**config.mk**
```make
export PLATFORM = ihp-sg13g2
export DESIGN_NAME = fft_frame_feeder
export DESIGN_NICKNAME = d
export VERILOG_FILES = /design/src/rtl/fft_frame_feeder.sv
export SDC_FILE = /design/constraint.sdc
export NUM_CORES = 1
export LEC_CHECK = 0
export BUFFER_PORTS_ARGS = -buffer_cell sg13g2_buf_4
export CORE_AREA = 22 22 245 248
export DETAILED_ROUTE_END_ITERATION = 10
export DIE_AREA = 0 0 267 270
export GPL_TIMING_DRIVEN = 1
export PLACE_DENSITY_LB_ADDON = 0.05
export SYNTH_ARGS = -nofsm -noshare
export SYNTH_HDL_FRONTEND = slang
export SYNTH_SLANG_ARGS = --single-unit
```
**constraint.sdc**
```tcl
create_clock -name aclk -period 3.51 [get_ports aclk]
set_input_delay 0.5265 -clock aclk [delete_from_list [all_inputs] [get_ports aclk]]
set_output_delay 0.5265 -clock aclk [all_outputs]
set_load 0.02 [all_outputs]
```
**src/rtl/fft_frame_feeder.sv**
```systemverilog
// Front end of the streaming FFT: buffers free-running real samples, sends one config word, then feeds frame-aligned complex data.
// Build with SAMPLE_DROP_COUNT_EN defined to add the saturating drop_count output and its drop_count_clr input.
module fft_frame_feeder #(
    parameter int          NFFT_LOG2       = 10,
    parameter int          FIFO_DEPTH_LOG2 = 4,
    parameter logic [15:0] CONFIG_WORD     = 16'h0001
) (
    input  logic                 aclk,
    input  logic                 aresetn,
    input  logic [15:0]          sample_tdata,
    input  logic                 sample_tvalid,
    input  logic                 cfg_restart,
    output logic [15:0]          m_axis_config_tdata,
    output logic                 m_axis_config_tvalid,
    input  logic                 m_axis_config_tready,
    output logic [31:0]          m_axis_data_tdata,
    output logic                 m_axis_data_tvalid,
    input  logic                 m_axis_data_tready,
    output logic                 m_axis_data_tlast,
    output logic [NFFT_LOG2-1:0] frame_idx,
`ifdef SAMPLE_DROP_COUNT_EN
    input  logic                 drop_count_clr,
    output logic [15:0]          drop_count,
`endif
    output logic                 overflow
);

    localparam int                   DEPTH    = 1 << FIFO_DEPTH_LOG2;
    localparam logic [NFFT_LOG2-1:0] LAST_IDX = '1;

    typedef enum logic {ST_CFG, ST_RUN} state_t;

    state_t                     state, state_nxt;
    logic                       cfg_armed;
    logic                       restart_pend, restart_pend_nxt;
    logic                       cfg_hs, pop, push;
    logic                       fifo_empty, fifo_full;
    logic [FIFO_DEPTH_LOG2:0]   wr_ptr, rd_ptr;
    logic signed [15:0]         fifo_mem [DEPTH];
    logic signed [15:0]         fifo_head;

    assign fifo_empty = (wr_ptr == rd_ptr);
    assign fifo_full  = (wr_ptr[FIFO_DEPTH_LOG2] != rd_ptr[FIFO_DEPTH_LOG2]) &&
                        (wr_ptr[FIFO_DEPTH_LOG2-1:0] == rd_ptr[FIFO_DEPTH_LOG2-1:0]);

    // A full FIFO can still take a sample when the head leaves in the same cycle.
    assign push     = sample_tvalid && (!fifo_full || pop);
    assign overflow = sample_tvalid && fifo_full && !pop;

    assign fifo_head           = fifo_mem[rd_ptr[FIFO_DEPTH_LOG2-1:0]];
    assign m_axis_data_tdata   = {16'h0000, fifo_head};
    assign m_axis_config_tdata = CONFIG_WORD;
    assign m_axis_data_tlast   = m_axis_data_tvalid && (frame_idx == LAST_IDX);

    always_ff @(posedge aclk or negedge aresetn) begin
        if (!aresetn) begin
            state        <= ST_CFG;
            restart_pend <= 1'b0;
        end else begin
            state        <= state_nxt;
            restart_pend <= restart_pend_nxt;
        end
    end

    always_comb begin
        state_nxt            = state;
        restart_pend_nxt     = restart_pend;
        m_axis_config_tvalid = 1'b0;
        m_axis_data_tvalid   = 1'b0;
        cfg_hs               = 1'b0;
        pop                  = 1'b0;
        case (state)
            ST_CFG: begin
                // The config about to go out already covers any restart request.
                m_axis_config_tvalid = cfg_armed;
                cfg_hs               = cfg_armed && m_axis_config_tready;
                restart_pend_nxt     = 1'b0;
                if (cfg_hs)
                    state_nxt = ST_RUN;
            end
            ST_RUN: begin
                m_axis_data_tvalid = !fifo_empty;
                pop                = m_axis_data_tvalid && m_axis_data_tready;
                if (restart_pend || cfg_restart) begin
                    // At idx 0 only leave when nothing is offered, so valid never drops un-handshaken.
                    if ((pop && frame_idx == LAST_IDX) ||
                        (!m_axis_data_tvalid && frame_idx == '0)) begin
                        state_nxt        = ST_CFG;
                        restart_pend_nxt = 1'b0;
                    end else begin
                        restart_pend_nxt = 1'b1;
                    end
                end
            end
            default: state_nxt = ST_CFG;
        endcase
    end

    always_ff @(posedge aclk or negedge aresetn) begin
        if (!aresetn) begin
            cfg_armed <= 1'b0;
            wr_ptr    <= '0;
            rd_ptr    <= '0;
            frame_idx <= '0;
        end else begin
            cfg_armed <= 1'b1;
            if (push)
                wr_ptr <= wr_ptr + (FIFO_DEPTH_LOG2+1)'(1);
            if (pop) begin
                rd_ptr    <= rd_ptr + (FIFO_DEPTH_LOG2+1)'(1);
                frame_idx <= frame_idx + NFFT_LOG2'(1);
            end
        end
    end

    always_ff @(posedge aclk) begin
        if (push)
            fifo_mem[wr_ptr[FIFO_DEPTH_LOG2-1:0]] <= $signed(sample_tdata);
    end

`ifdef SAMPLE_DROP_COUNT_EN
    function automatic logic [15:0] sat_inc16(input logic [15:0] v);
        return (v == 16'hFFFF) ? v : v + 16'd1;
    endfunction

    always_ff @(posedge aclk or negedge aresetn) begin
        if (!aresetn)
            drop_count <= '0;
        else if (drop_count_clr || cfg_hs)
            drop_count <= '0;
        else if (overflow)
            drop_count <= sat_inc16(drop_count);
    end
`endif

endmodule

```
# [Word-level counts from Yosys, hierarchy flattened]
# Memory sizes are Yosys's and may differ from the RTL's.
# Index checks and enable logic that the tools add are counted.
[word_totals] n_memories=1 ram_bits=256 latch_bits=0 regBits=23 rom_bits=0 word_cells=43 output_inout_bits=62 in_bits=22
[classes] bitwise=1 eq_ne=5 n_reduce_logical=16 n_mux=11 shift=0 addsub=3 order_cmp=0 multipliers=0 div_mod_pow=0
[memory_table] name="fifo_mem" words=16 word_bits=16 read_ports=1 rd_ports_with_merged_regs=0 write_ports=1 line="39" rtl="logic signed [15:0] fifo_mem [DEPTH];"
[op_table] operator="$add A10 B1 Y10 const B" n=1
[op_table] operator="$add A5 B1 Y5 const B" n=2
[op_table] operator="$eq A10 B10 Y1 const B" n=1
[op_table] operator="$logic_not A10 Y1" n=1
[op_table] operator="$logic_and A1 B1 Y1" n=9
[op_table] operator="$mux W1" n=9
[op_table] operator="$eq A5 B5 Y1" n=1
[op_table] operator="$eq A4 B4 Y1" n=1
[op_table] operator="$pmux W1 S2" n=2
[op_table] operator="$logic_not A1 Y1" n=3
[op_table] operator="$logic_or A1 B1 Y1" n=3
[op_table] operator="$ne A2 B1 Y1 const B" n=1
[op_table] operator="$ne A1 B1 Y1" n=1
[op_table] operator="$not A1 Y1" n=1

# [Depth between registers and ports, before layout]
# Gate-level depths: netlist (run 1).
[logic_depth] depth_word=8 mapped_depth=10 ltp_nobuf=5

# [Least setup slack after synthesis (run 1)]
# Ideal clock, no wire load.
[synth_timing] path_type="register to output" start="register rd_ptr[0]" end="output port m_axis_data_tdata[12]" path_buffers=3 t_required_ps=2984 path_stages_with_launch=6 slack_ps=1820 arrival_time_ps=1164 path_cell_list="dfrbpq_1 > buf_2 > buf_2 > buf_2 > mux4_1 > mux4_1"
[synth_between] elab_chain_cells=1
[synth_lines] item="from (decl)" line="38" rtl="logic [FIFO_DEPTH_LOG2:0] wr_ptr, rd_ptr;"
[synth_lines] item="from (signal assigned)" line="110" rtl="rd_ptr <= rd_ptr + (FIFO_DEPTH_LOG2+1)'(1);"
[synth_lines] item="$mem_v2 Z16 W16"
[synth_lines] item="to (decl)" line="16" rtl="output logic [31:0] m_axis_data_tdata,"
# No other way between the ends.

# [Final worst setup path (run 1)]
[layout_timing] start="register rd_ptr[0]" end="output port m_axis_data_tdata[1]"
# The elaborated chain is that of the path after synthesis.

==> results of run 1 <==
## area by class of cell
| class | count | area, sq um | share of cell area, % |
|---|---|---|---|
| Sequential cell | 279 | 13700 | 48.6 |
| Multi-Input combinational cell | 471 | 8840 | 31.4 |
| Tie cell | 289 | 2100 | 7.46 |
| Clock buffer | 49 | 2030 | 7.21 |
| Timing Repair Buffer | 152 | 1480 | 5.25 |
| Inverter | 2 | 10.9 | 0.0387 |
| Clock inverter | 1 | 5.44 | 0.0194 |
## flip-flops by register name, summed over array words and instances, names as in the netlist
name / flops
fifo_mem: 256
cfg_armed: 1
frame_idx: 10
wr_ptr: 5
state: 1
rd_ptr: 5
restart_pend: 1
## stage by stage
step           worst slack, ns  cell area, sq um  total power, W  hold WS [ns]  std cells
3_5_place_dp              1.13             26100          0.0108         0.282       1193
2_1_floorplan             1.82             26600         0.00988         0.268       1171
5_1_grt                  0.647             28100          0.0141         0.304       1243
6_report                 0.823             28100          0.0135         0.286       1243
4_1_cts                  0.788             28100          0.0136         0.289       1243
3_3_place_gp              1.14             26100          0.0108         0.279       1193
## power groups by stage
stage | sequential, W | clock, W | combinational, W
after global routing | 0.00708 | 0.00291 | 0.00408
final | 0.00696 | 0.00277 | 0.00377
after floorplan | 0.00676 | 0 | 0.00312
after detailed placement | 0.00701 | 0 | 0.00381
after global placement | 0.00701 | 0 | 0.00378
after CTS | 0.00698 | 0.00281 | 0.00384
## kinds of logic after synthesis
logic type / Yosys count / synth area share, %
compound gates: 26 / 0.993
xor+xnor: 25 / 1.48
buf+inv: 132 / 8.01
flops: 279 / 55.8
mux: 336 / 30.5
other cells: 2 / 0.0593
simple gates: 84 / 3.11
## layout by cell type (no fill, tap or decap), drive strengths merged, types with 13 or more instances in the layout
cell	instances
mux2	267
nand3	19
mux4	69
tiehi	258
dfrbpq	279
o21ai	13
nor2b	14
buf	201
nand2	22
xnor2	19
tielo	31
## final timing paths
check,start,end,slack (ns)
max,rd_ptr[0],m_axis_data_tdata[1],0.82
min,wr_ptr[4],wr_ptr[4],0.29
max reg2reg,rd_ptr[2],fifo_mem[4][12],1.45
min reg2reg,wr_ptr[4],wr_ptr[4],0.29
max in group asynchronous,aresetn,wr_ptr[2],2.61
min in group asynchronous,aresetn,frame_idx[9],0.41
## layer usage
metal   up-vias  wire [um]
Metal1     3884          -
Metal2     3240      21600
Metal3       19      19600
Metal4        0         57
Metal5        -          0
==> results.yml, run 1 <==
global_route:
  grt_overflow: 0
  top_usage_layer: "Metal2"
  grtUsagemetal2_pct: 17.8
  grt_pass1_vias: 7958
  grt_pass1_wl_um: 62100
  grt_max_degree: 9
  grt_use_metal3_pct: 13.1
  grtUsagemetal4_pct: 0
  grt_antenna_before_repair: 0
  groute.usage.overall_pct: 7.61
outcome:
  outcome: "finished, final reports clean"
synthesis:
  ys_warn_count: 1
  dominantRegCellSynth: "dfrbpq_1"
  synthCells: 884
  ys_seq_area_share_pct: 55.8
  synth.cell_area_sq_um: 24500
  avgSynthCellArea_sq_um: 27.7
  synth_top_cell_by_area: "dfrbpq_1"
  synth_top_cell_area_share_pct: 55.8
  ys_ff_latch: 279
  netlist_top_cells_count: "dfrbpq_1 (279), mux2_1 (267), buf_1 (79), mux4_1 (69), nand2_1 (22)"
  yosysMostFrequentCell: "dfrbpq_1"
  synth.area.top_cells: "dfrbpq_1 (56%), mux2_1 (20%), mux4_1 (11%)"
  synth_cell_types: 30
sta:
  setup_violations: 0
  tightest_slew_ns: 0.707
  rsz0062_at_grt: "no"
  hold_viol_final: 0
  period_share_pct: 76.6
  clock_skew_ns: 0.00711
  post-route-min-period_ns: 2.69
  drv_slew: 0
  max-slew-margin-rel_pct: 71.8
  fin_setup_tns_ns: 0
  fmax_ghz: 0.372
  drv_fanout: 0
detailed_routing:
  wl_per_cell_um: 33.2
  drt_wl_total_um: 41200
  detail_route.drc_violations: 0
  drt_iter0_markers: 239
  firstDrtPassIters: 4
  vias: 7143
  drtAntennaViolNets: 0
  viasPerCell: 5.75
cts:
  cts.repair.resized: 0
  cts_buffer_depth: 3
  cts_hold_buf: 0
  cts_tree: "done"
  cts-root-buf: "buf_8"
  clkSlewWorstSetupHoldPaths_ns: 0.03
  cts_num_sinks: 279
  cts_buffers: 44
  postCtsSetupRepairBufs: 0
  h-tree-depth: 3
  clk_latency_ns: 0.31
power:
  internal_power_w: 0.0105
  power_density_nw_per_um2: 480
  comb_power_share_pct: 27.9
  leakage_nw: 1550
  switching_power_w: 0.00295
  ir_worst_vdd_uv: 4230
  sw_frac_of_total_pct: 21.9
  seq_power_share_pct: 51.5
  pwr-share-clk_pct: 20.5
worst_setup_path:
  cp_common_cell: "buf_1"
  worstPathCellList: "buf_1 > buf_1 > mux4_1 > nor2b_1 > a21oi_1 > o21ai_1 > buf_4"
  rr_worst_depth: 7
  slowest_delay_ns: 0.40
  end_kind: "output port"
  cp.depth: 7
  crit_fanout: 8
  crit_required_ns: 2.98
  worstSetupPathType: "reg2out"
  arrival_ns: 2.16
  crit_family: "buffers and inverters"
  cpMaxStageDelayCell: "buf_1"
  cp-start-kind: "register"
  crit_buf_inv: 3
final_layout:
  nets: 1261
  final_util_pct: 56.6
  nFillCells: 2454
  syn_to_final_growth_pct: 14.9
  drive_gt1_share_pct: 8.37
  num_antenna_cells: 0
floorplan:
  core-area_sq_um: 49700
  dieHeight_um: 270
  io_pins: 84
  fp-row-count: 59
  initial_core_util_pct: 49.3
  die_w_um: 267
  die_area_sq_um: 72100
  tap_cells: 0
run:
  drv_cap: 0
place:
  dpl.hpwl_um: 30400
  gp_routability_congestion: 0.514
  portBuffers: 51
worst_hold_path:
  hold_depth: 1
  hp-class: "reg2reg"
No activity file was read; power rests on OpenSTA's default activity.
==> inputs of run 2 (changes only) <==
Clock period 3.51 ns to 2.6 ns, I/O delays scaled along.
==> results.yml, run 2 (synthesis results as in run 1) <==
cts:
  cts_buffers: 44
  cts_hold_buf: 0
  cts_num_sinks: 279
  clk_latency_ns: 0.31
  clkSlewWorstSetupHoldPaths_ns: 0.03
  cts-root-buf: "buf_8"
  h-tree-depth: 3
  postCtsSetupRepairBufs: 0
  cts_buffer_depth: 3
  cts.repair.resized: 0
  cts_tree: "done"
final_layout:
  layout_common_cells: "dfrbpq_1 (279), mux2_1 (267), tiehi (258)"
  syn_to_final_growth_pct: 15.3
  layout_commonest_cell: "dfrbpq_1"
  num_antenna_cells: 0
  nets: 1272
  nFillCells: 2460
  drive_gt1_share_pct: 9.01
  largest_register_ffs: 256
sta:
  hold_viol_final: 0
  drv_fanout: 0
  holdWs_ns: 0.259
  fmax_ghz: 0.412
  drv_slew: 0
  setup_violations: 0
  fin_ws_ns: 0.176
  post-route-min-period_ns: 2.42
  tightest_slew_ns: 0.745
  max-slew-margin-rel_pct: 70.3
  period_share_pct: 93.2
  rsz0062_at_grt: "no"
  fin_setup_tns_ns: 0
  clock_skew_ns: 0.0112
power:
  pwr-share-clk_pct: 20.5
  seq_power_share_pct: 51.3
  leakage_nw: 1540
  switching_power_w: 0.00402
  ir_worst_vdd_uv: 8810
  internal_power_w: 0.0143
  sw_frac_of_total_pct: 22.0
  power_density_nw_per_um2: 647
  comb_power_share_pct: 28.2
floorplan:
  initial_core_util_pct: 49.3
  fp-row-count: 59
  tap_cells: 0
  core-area_sq_um: 49700
  dieHeight_um: 270
  die_w_um: 267
  io_pins: 84
  die_area_sq_um: 72100
detailed_routing:
  firstDrtPassIters: 5
  drtAntennaViolNets: 0
  drt_wl_total_um: 42000
  vias: 7355
  wl_per_cell_um: 33.5
  drt_iter0_markers: 280
  detail_route.drc_violations: 0
  viasPerCell: 5.87
global_route:
  grtUsagemetal2_pct: 18.7
  grtUsagemetal4_pct: 0
  grt_use_metal3_pct: 12.7
  top_usage_layer: "Metal2"
  grt_overflow: 0
  grt_pass1_wl_um: 63000
  grt_pass1_vias: 8091
  grt_max_degree: 9
  grt_antenna_before_repair: 0
  groute.usage.overall_pct: 7.70
place:
  dpl.hpwl_um: 31400
  portBuffers: 51
  place_ws_ns: 0.446
  gp_routability_congestion: 0.516
run:
  drv_cap: 0
worst_setup_path:
  cp-start-kind: "register"
  end_kind: "output port"
  arrival_ns: 2.03
  worstSetupPathType: "reg2out"
  crit_required_ns: 2.21
  crit_fanout: 8
outcome:
  outcome: "finished, final reports clean"
worst_hold_path:
  hp-class: "in2async"
run 2: cell types whose count changed in the layout (fill, tap and decap cells not counted):
cell | before | now
buf_2 | 2 | 8
buf_4 | 51 | 54
buf_1 | 99 | 101
run 2: final timing paths:
| check | from | to | slack (ns) | cells past startpoint |
|---|---|---|---|---|
| worst max-delay path | rd_ptr[0] | m_axis_data_tdata[7] | 0.18 | 5 |
| worst min-delay path | aresetn | frame_idx[9] | 0.26 | 1 |
| worst max register to register | rd_ptr[0] | fifo_mem[7][2] | 0.63 | 7 |
| worst min register to register | rd_ptr[4] | rd_ptr[4] | 0.29 | 1 |
| max in group asynchronous | aresetn | rd_ptr[1] | 1.80 | 3 |
| min in group aclk | sample_tvalid | wr_ptr[0] | 0.28 | 3 |
run 2: final cells by class:
type	instances	area [sq um]	share of cell area, %
Sequential cell	279	13700	48.4
Clock buffer	49	2030	7.18
Clock inverter	1	5.44	0.0193
Tie cell	289	2100	7.43
Timing Repair Buffer	163	1590	5.63
Multi-Input combinational cell	471	8840	31.3
Inverter	2	10.9	0.0386
run 2: critical path, stage by stage (launching register included):
cell and delay [ns]:
dfrbpq_1 0.28, buf_1 0.32, buf_1 0.42, mux4_1 0.35, mux4_1 0.24, buf_4 0.11
run 2: power by group through the flow:
| stage | Sequential (W) | Combinational [W] | Clock [W] |
|---|---|---|---|
| finish | 0.00938 | 0.00515 | 0.00375 |
| global route | 0.00955 | 0.00556 | 0.00395 |
| CTS | 0.00941 | 0.00523 | 0.00380 |
| detailed placement | 0.00945 | 0.00519 | 0 |
| global placement | 0.00944 | 0.00517 | 0 |
| floorplan | 0.00913 | 0.00421 | 0 |
run 2: per-stage QoR:
stage / std cells / total power, W / area [sq um] / utilization [%]
after CTS: 1254 / 0.0184 / 28200 / 56.9
after detailed placement: 1204 / 0.0146 / 26200 / 52.8
after floorplan: 1171 / 0.0133 / 26600 / -
final: 1254 / 0.0183 / 28200 / 56.9
after global placement: 1204 / 0.0146 / 26200 / 52.8
after global routing: 1254 / 0.0191 / 28200 / 56.9
run 2: per-layer routing:
| layer | part of all wire [%] | wire (um) |
|---|---|---|
| Metal4 | 1.3 | 547 |
| Metal5 | 0.0071 | 3 |
| Metal2 | 53 | 22200 |
| Metal3 | 46 | 19300 |
==> inputs of run 3 (changes only) <==
Settings changed: BUFFER_PORTS_ARGS -buffer_cell sg13g2_buf_4 to default, DONT_BUFFER_PORTS from default to 1.
==> results.yml, run 3 (synthesis results as in run 1) <==
sta:
  hold_viol_final: 0
  rsz0062_at_grt: "no"
  fin_setup_tns_ns: 0
  period_share_pct: 94.3
  max-slew-margin-rel_pct: 62.0
  drv_fanout: 0
  setup_violations: 0
  holdWs_ns: 0.181
  tightest_slew_ns: 0.954
  post-route-min-period_ns: 2.45
  fmax_ghz: 0.408
  drv_slew: 0
  clock_skew_ns: 0.00789
floorplan:
  die_area_sq_um: 72100
  fp-row-count: 59
  core-area_sq_um: 49700
  io_pins: 84
  tap_cells: 0
  dieHeight_um: 270
  initial_core_util_pct: 49.3
  die_w_um: 267
place:
  placed_area_sq_um: 25200
  gp_routability_congestion: 0.515
  portBuffers: 0
  placedCellCount: 1118
  dpl.hpwl_um: 30600
cts:
  clkSlewWorstSetupHoldPaths_ns: 0.03
  cts_buffer_depth: 3
  cts_tree: "done"
  postCtsSetupRepairBufs: 0
  cts_num_sinks: 279
  cts_hold_buf: 0
  cts_buffers: 44
  clk_latency_ns: 0.31
  h-tree-depth: 3
  cts-root-buf: "buf_8"
power:
  leakage_nw: 1610
  ir_worst_vdd_uv: 12400
  power_w: 0.0179
  power_density_nw_per_um2: 655
final_layout:
  drive_gt1_share_pct: 5.57
  postLayoutCellArea_sq_um: 27300
  nets: 1186
  syn_to_final_growth_pct: 11.3
  nFillCells: 2448
  final_cells: 1168
  largest_register_ffs: 256
  seq_area_sq_um: 13700
  layout_common_cells: "dfrbpq_1 (279), mux2_1 (267), tiehi (258)"
  multi_input_area_sq_um: 8840
  num_antenna_cells: 0
  layout_commonest_cell: "dfrbpq_1"
detailed_routing:
  wl_metal2_um: 21800
  firstDrtPassIters: 4
  vias: 6968
  drtAntennaViolNets: 0
  drt_wl_total_um: 42300
  drt_iter0_markers: 258
  wl_per_cell_um: 36.2
  wl_metal3_um: 20100
  detail_route.drc_violations: 0
  viasPerCell: 5.97
  metal4_wirelength_um: 398
worst_setup_path:
  worstSetupPathType: "reg2out"
  crit_buf_inv: 2
  crit_required_ns: 2.21
  cp-start-kind: "register"
  crit_fanout: 8
  cp_common_cell: "buf_1"
  crit_family: "buffers and inverters"
  end_kind: "output port"
  cpMaxStageDelayCell: "buf_1"
  arrival_ns: 2.06
  worstPathCellList: "buf_1 > buf_1 > mux4_1 > nor2b_1 > a21oi_1 > o21ai_1"
  slowest_delay_ns: 0.41
global_route:
  grt_antenna_before_repair: 0
  grt_pass1_wl_um: 62700
  grt_pass1_vias: 7778
  grt_overflow: 0
  grt_max_degree: 24
  groute.usage.overall_pct: 7.80
worst_hold_path:
  hp-class: "in2async"
run:
  drv_cap: 0
outcome:
  outcome: "finished, final reports clean"
## run 3: where the power goes
| group | switching, W | internal [W] | total (W) |
|---|---|---|---|
| clock | 0.00127 | 0.00248 | 0.00376 |
| sequential | 0.000822 | 0.00862 | 0.00944 |
| combinational | 0.00186 | 0.00280 | 0.00466 |
## run 3: repair_timing
action / 4_1_cts / 5_1_grt
gates cloned: 0 / 0
endpoints found under the hold margin: 0 / 0
gates resized for setup: 1 / 2
pin swaps: 0 / 1
endpoints found under the setup margin: 3 / 4
## run 3: final timing paths
check,from,to,slack [ns],cells after the start
min in group aclk,sample_tvalid,wr_ptr[0],0.20,2
worst min register to register,rd_ptr[4],rd_ptr[4],0.29,1
worst max-delay path,rd_ptr[0],m_axis_data_tdata[11],0.15,6
worst max register to register,rd_ptr[0],fifo_mem[4][10],0.52,8
max in group asynchronous,aresetn,rd_ptr[4],2.39,0
worst min-delay path,aresetn,frame_idx[7],0.18,0
## run 3: layer usage
metal | track usage, % | share of wire [%] | vias up
Metal5 | 0 | 0 | -
Metal1 | - | - | 3728
Metal3 | 13.3 | 47 | 39
Metal4 | 0 | 0.94 | 0
Metal2 | 18.4 | 52 | 3201
## run 3: stage by stage
| stage | setup WS, ns | utilization, % |
|---|---|---|
| 2_1_floorplan | 1.05 | - |
| 3_3_place_gp | 0.326 | 50.8 |
| 5_1_grt | 0.00378 | 54.9 |
| 4_1_cts | 0.0701 | 54.9 |
| 6_report | 0.148 | 54.9 |
| 3_5_place_dp | 0.281 | 50.8 |
## run 3: worst register-to-register path: stages, from the launching register on
cell and delay (ns):
dfrbpq_1 0.32, xor2_1 0.19, nor4_2 0.07, nand3b_1 0.06, buf_2 0.12, buf_1 0.11
nand3_1 0.56, buf_2 0.34, mux2_1 0.18
## run 3: cell type report
| cell class | instances | share of cell area (%) |
|---|---|---|
| sequential | 279 | 50.2 |
| multi-input combinational | 471 | 32.4 |
| tie | 289 | 7.70 |
| clock buffer | 49 | 7.44 |
| timing repair buffer | 77 | 2.20 |
| inverter | 2 | 0.0399 |
| clock inverter | 1 | 0.0200 |
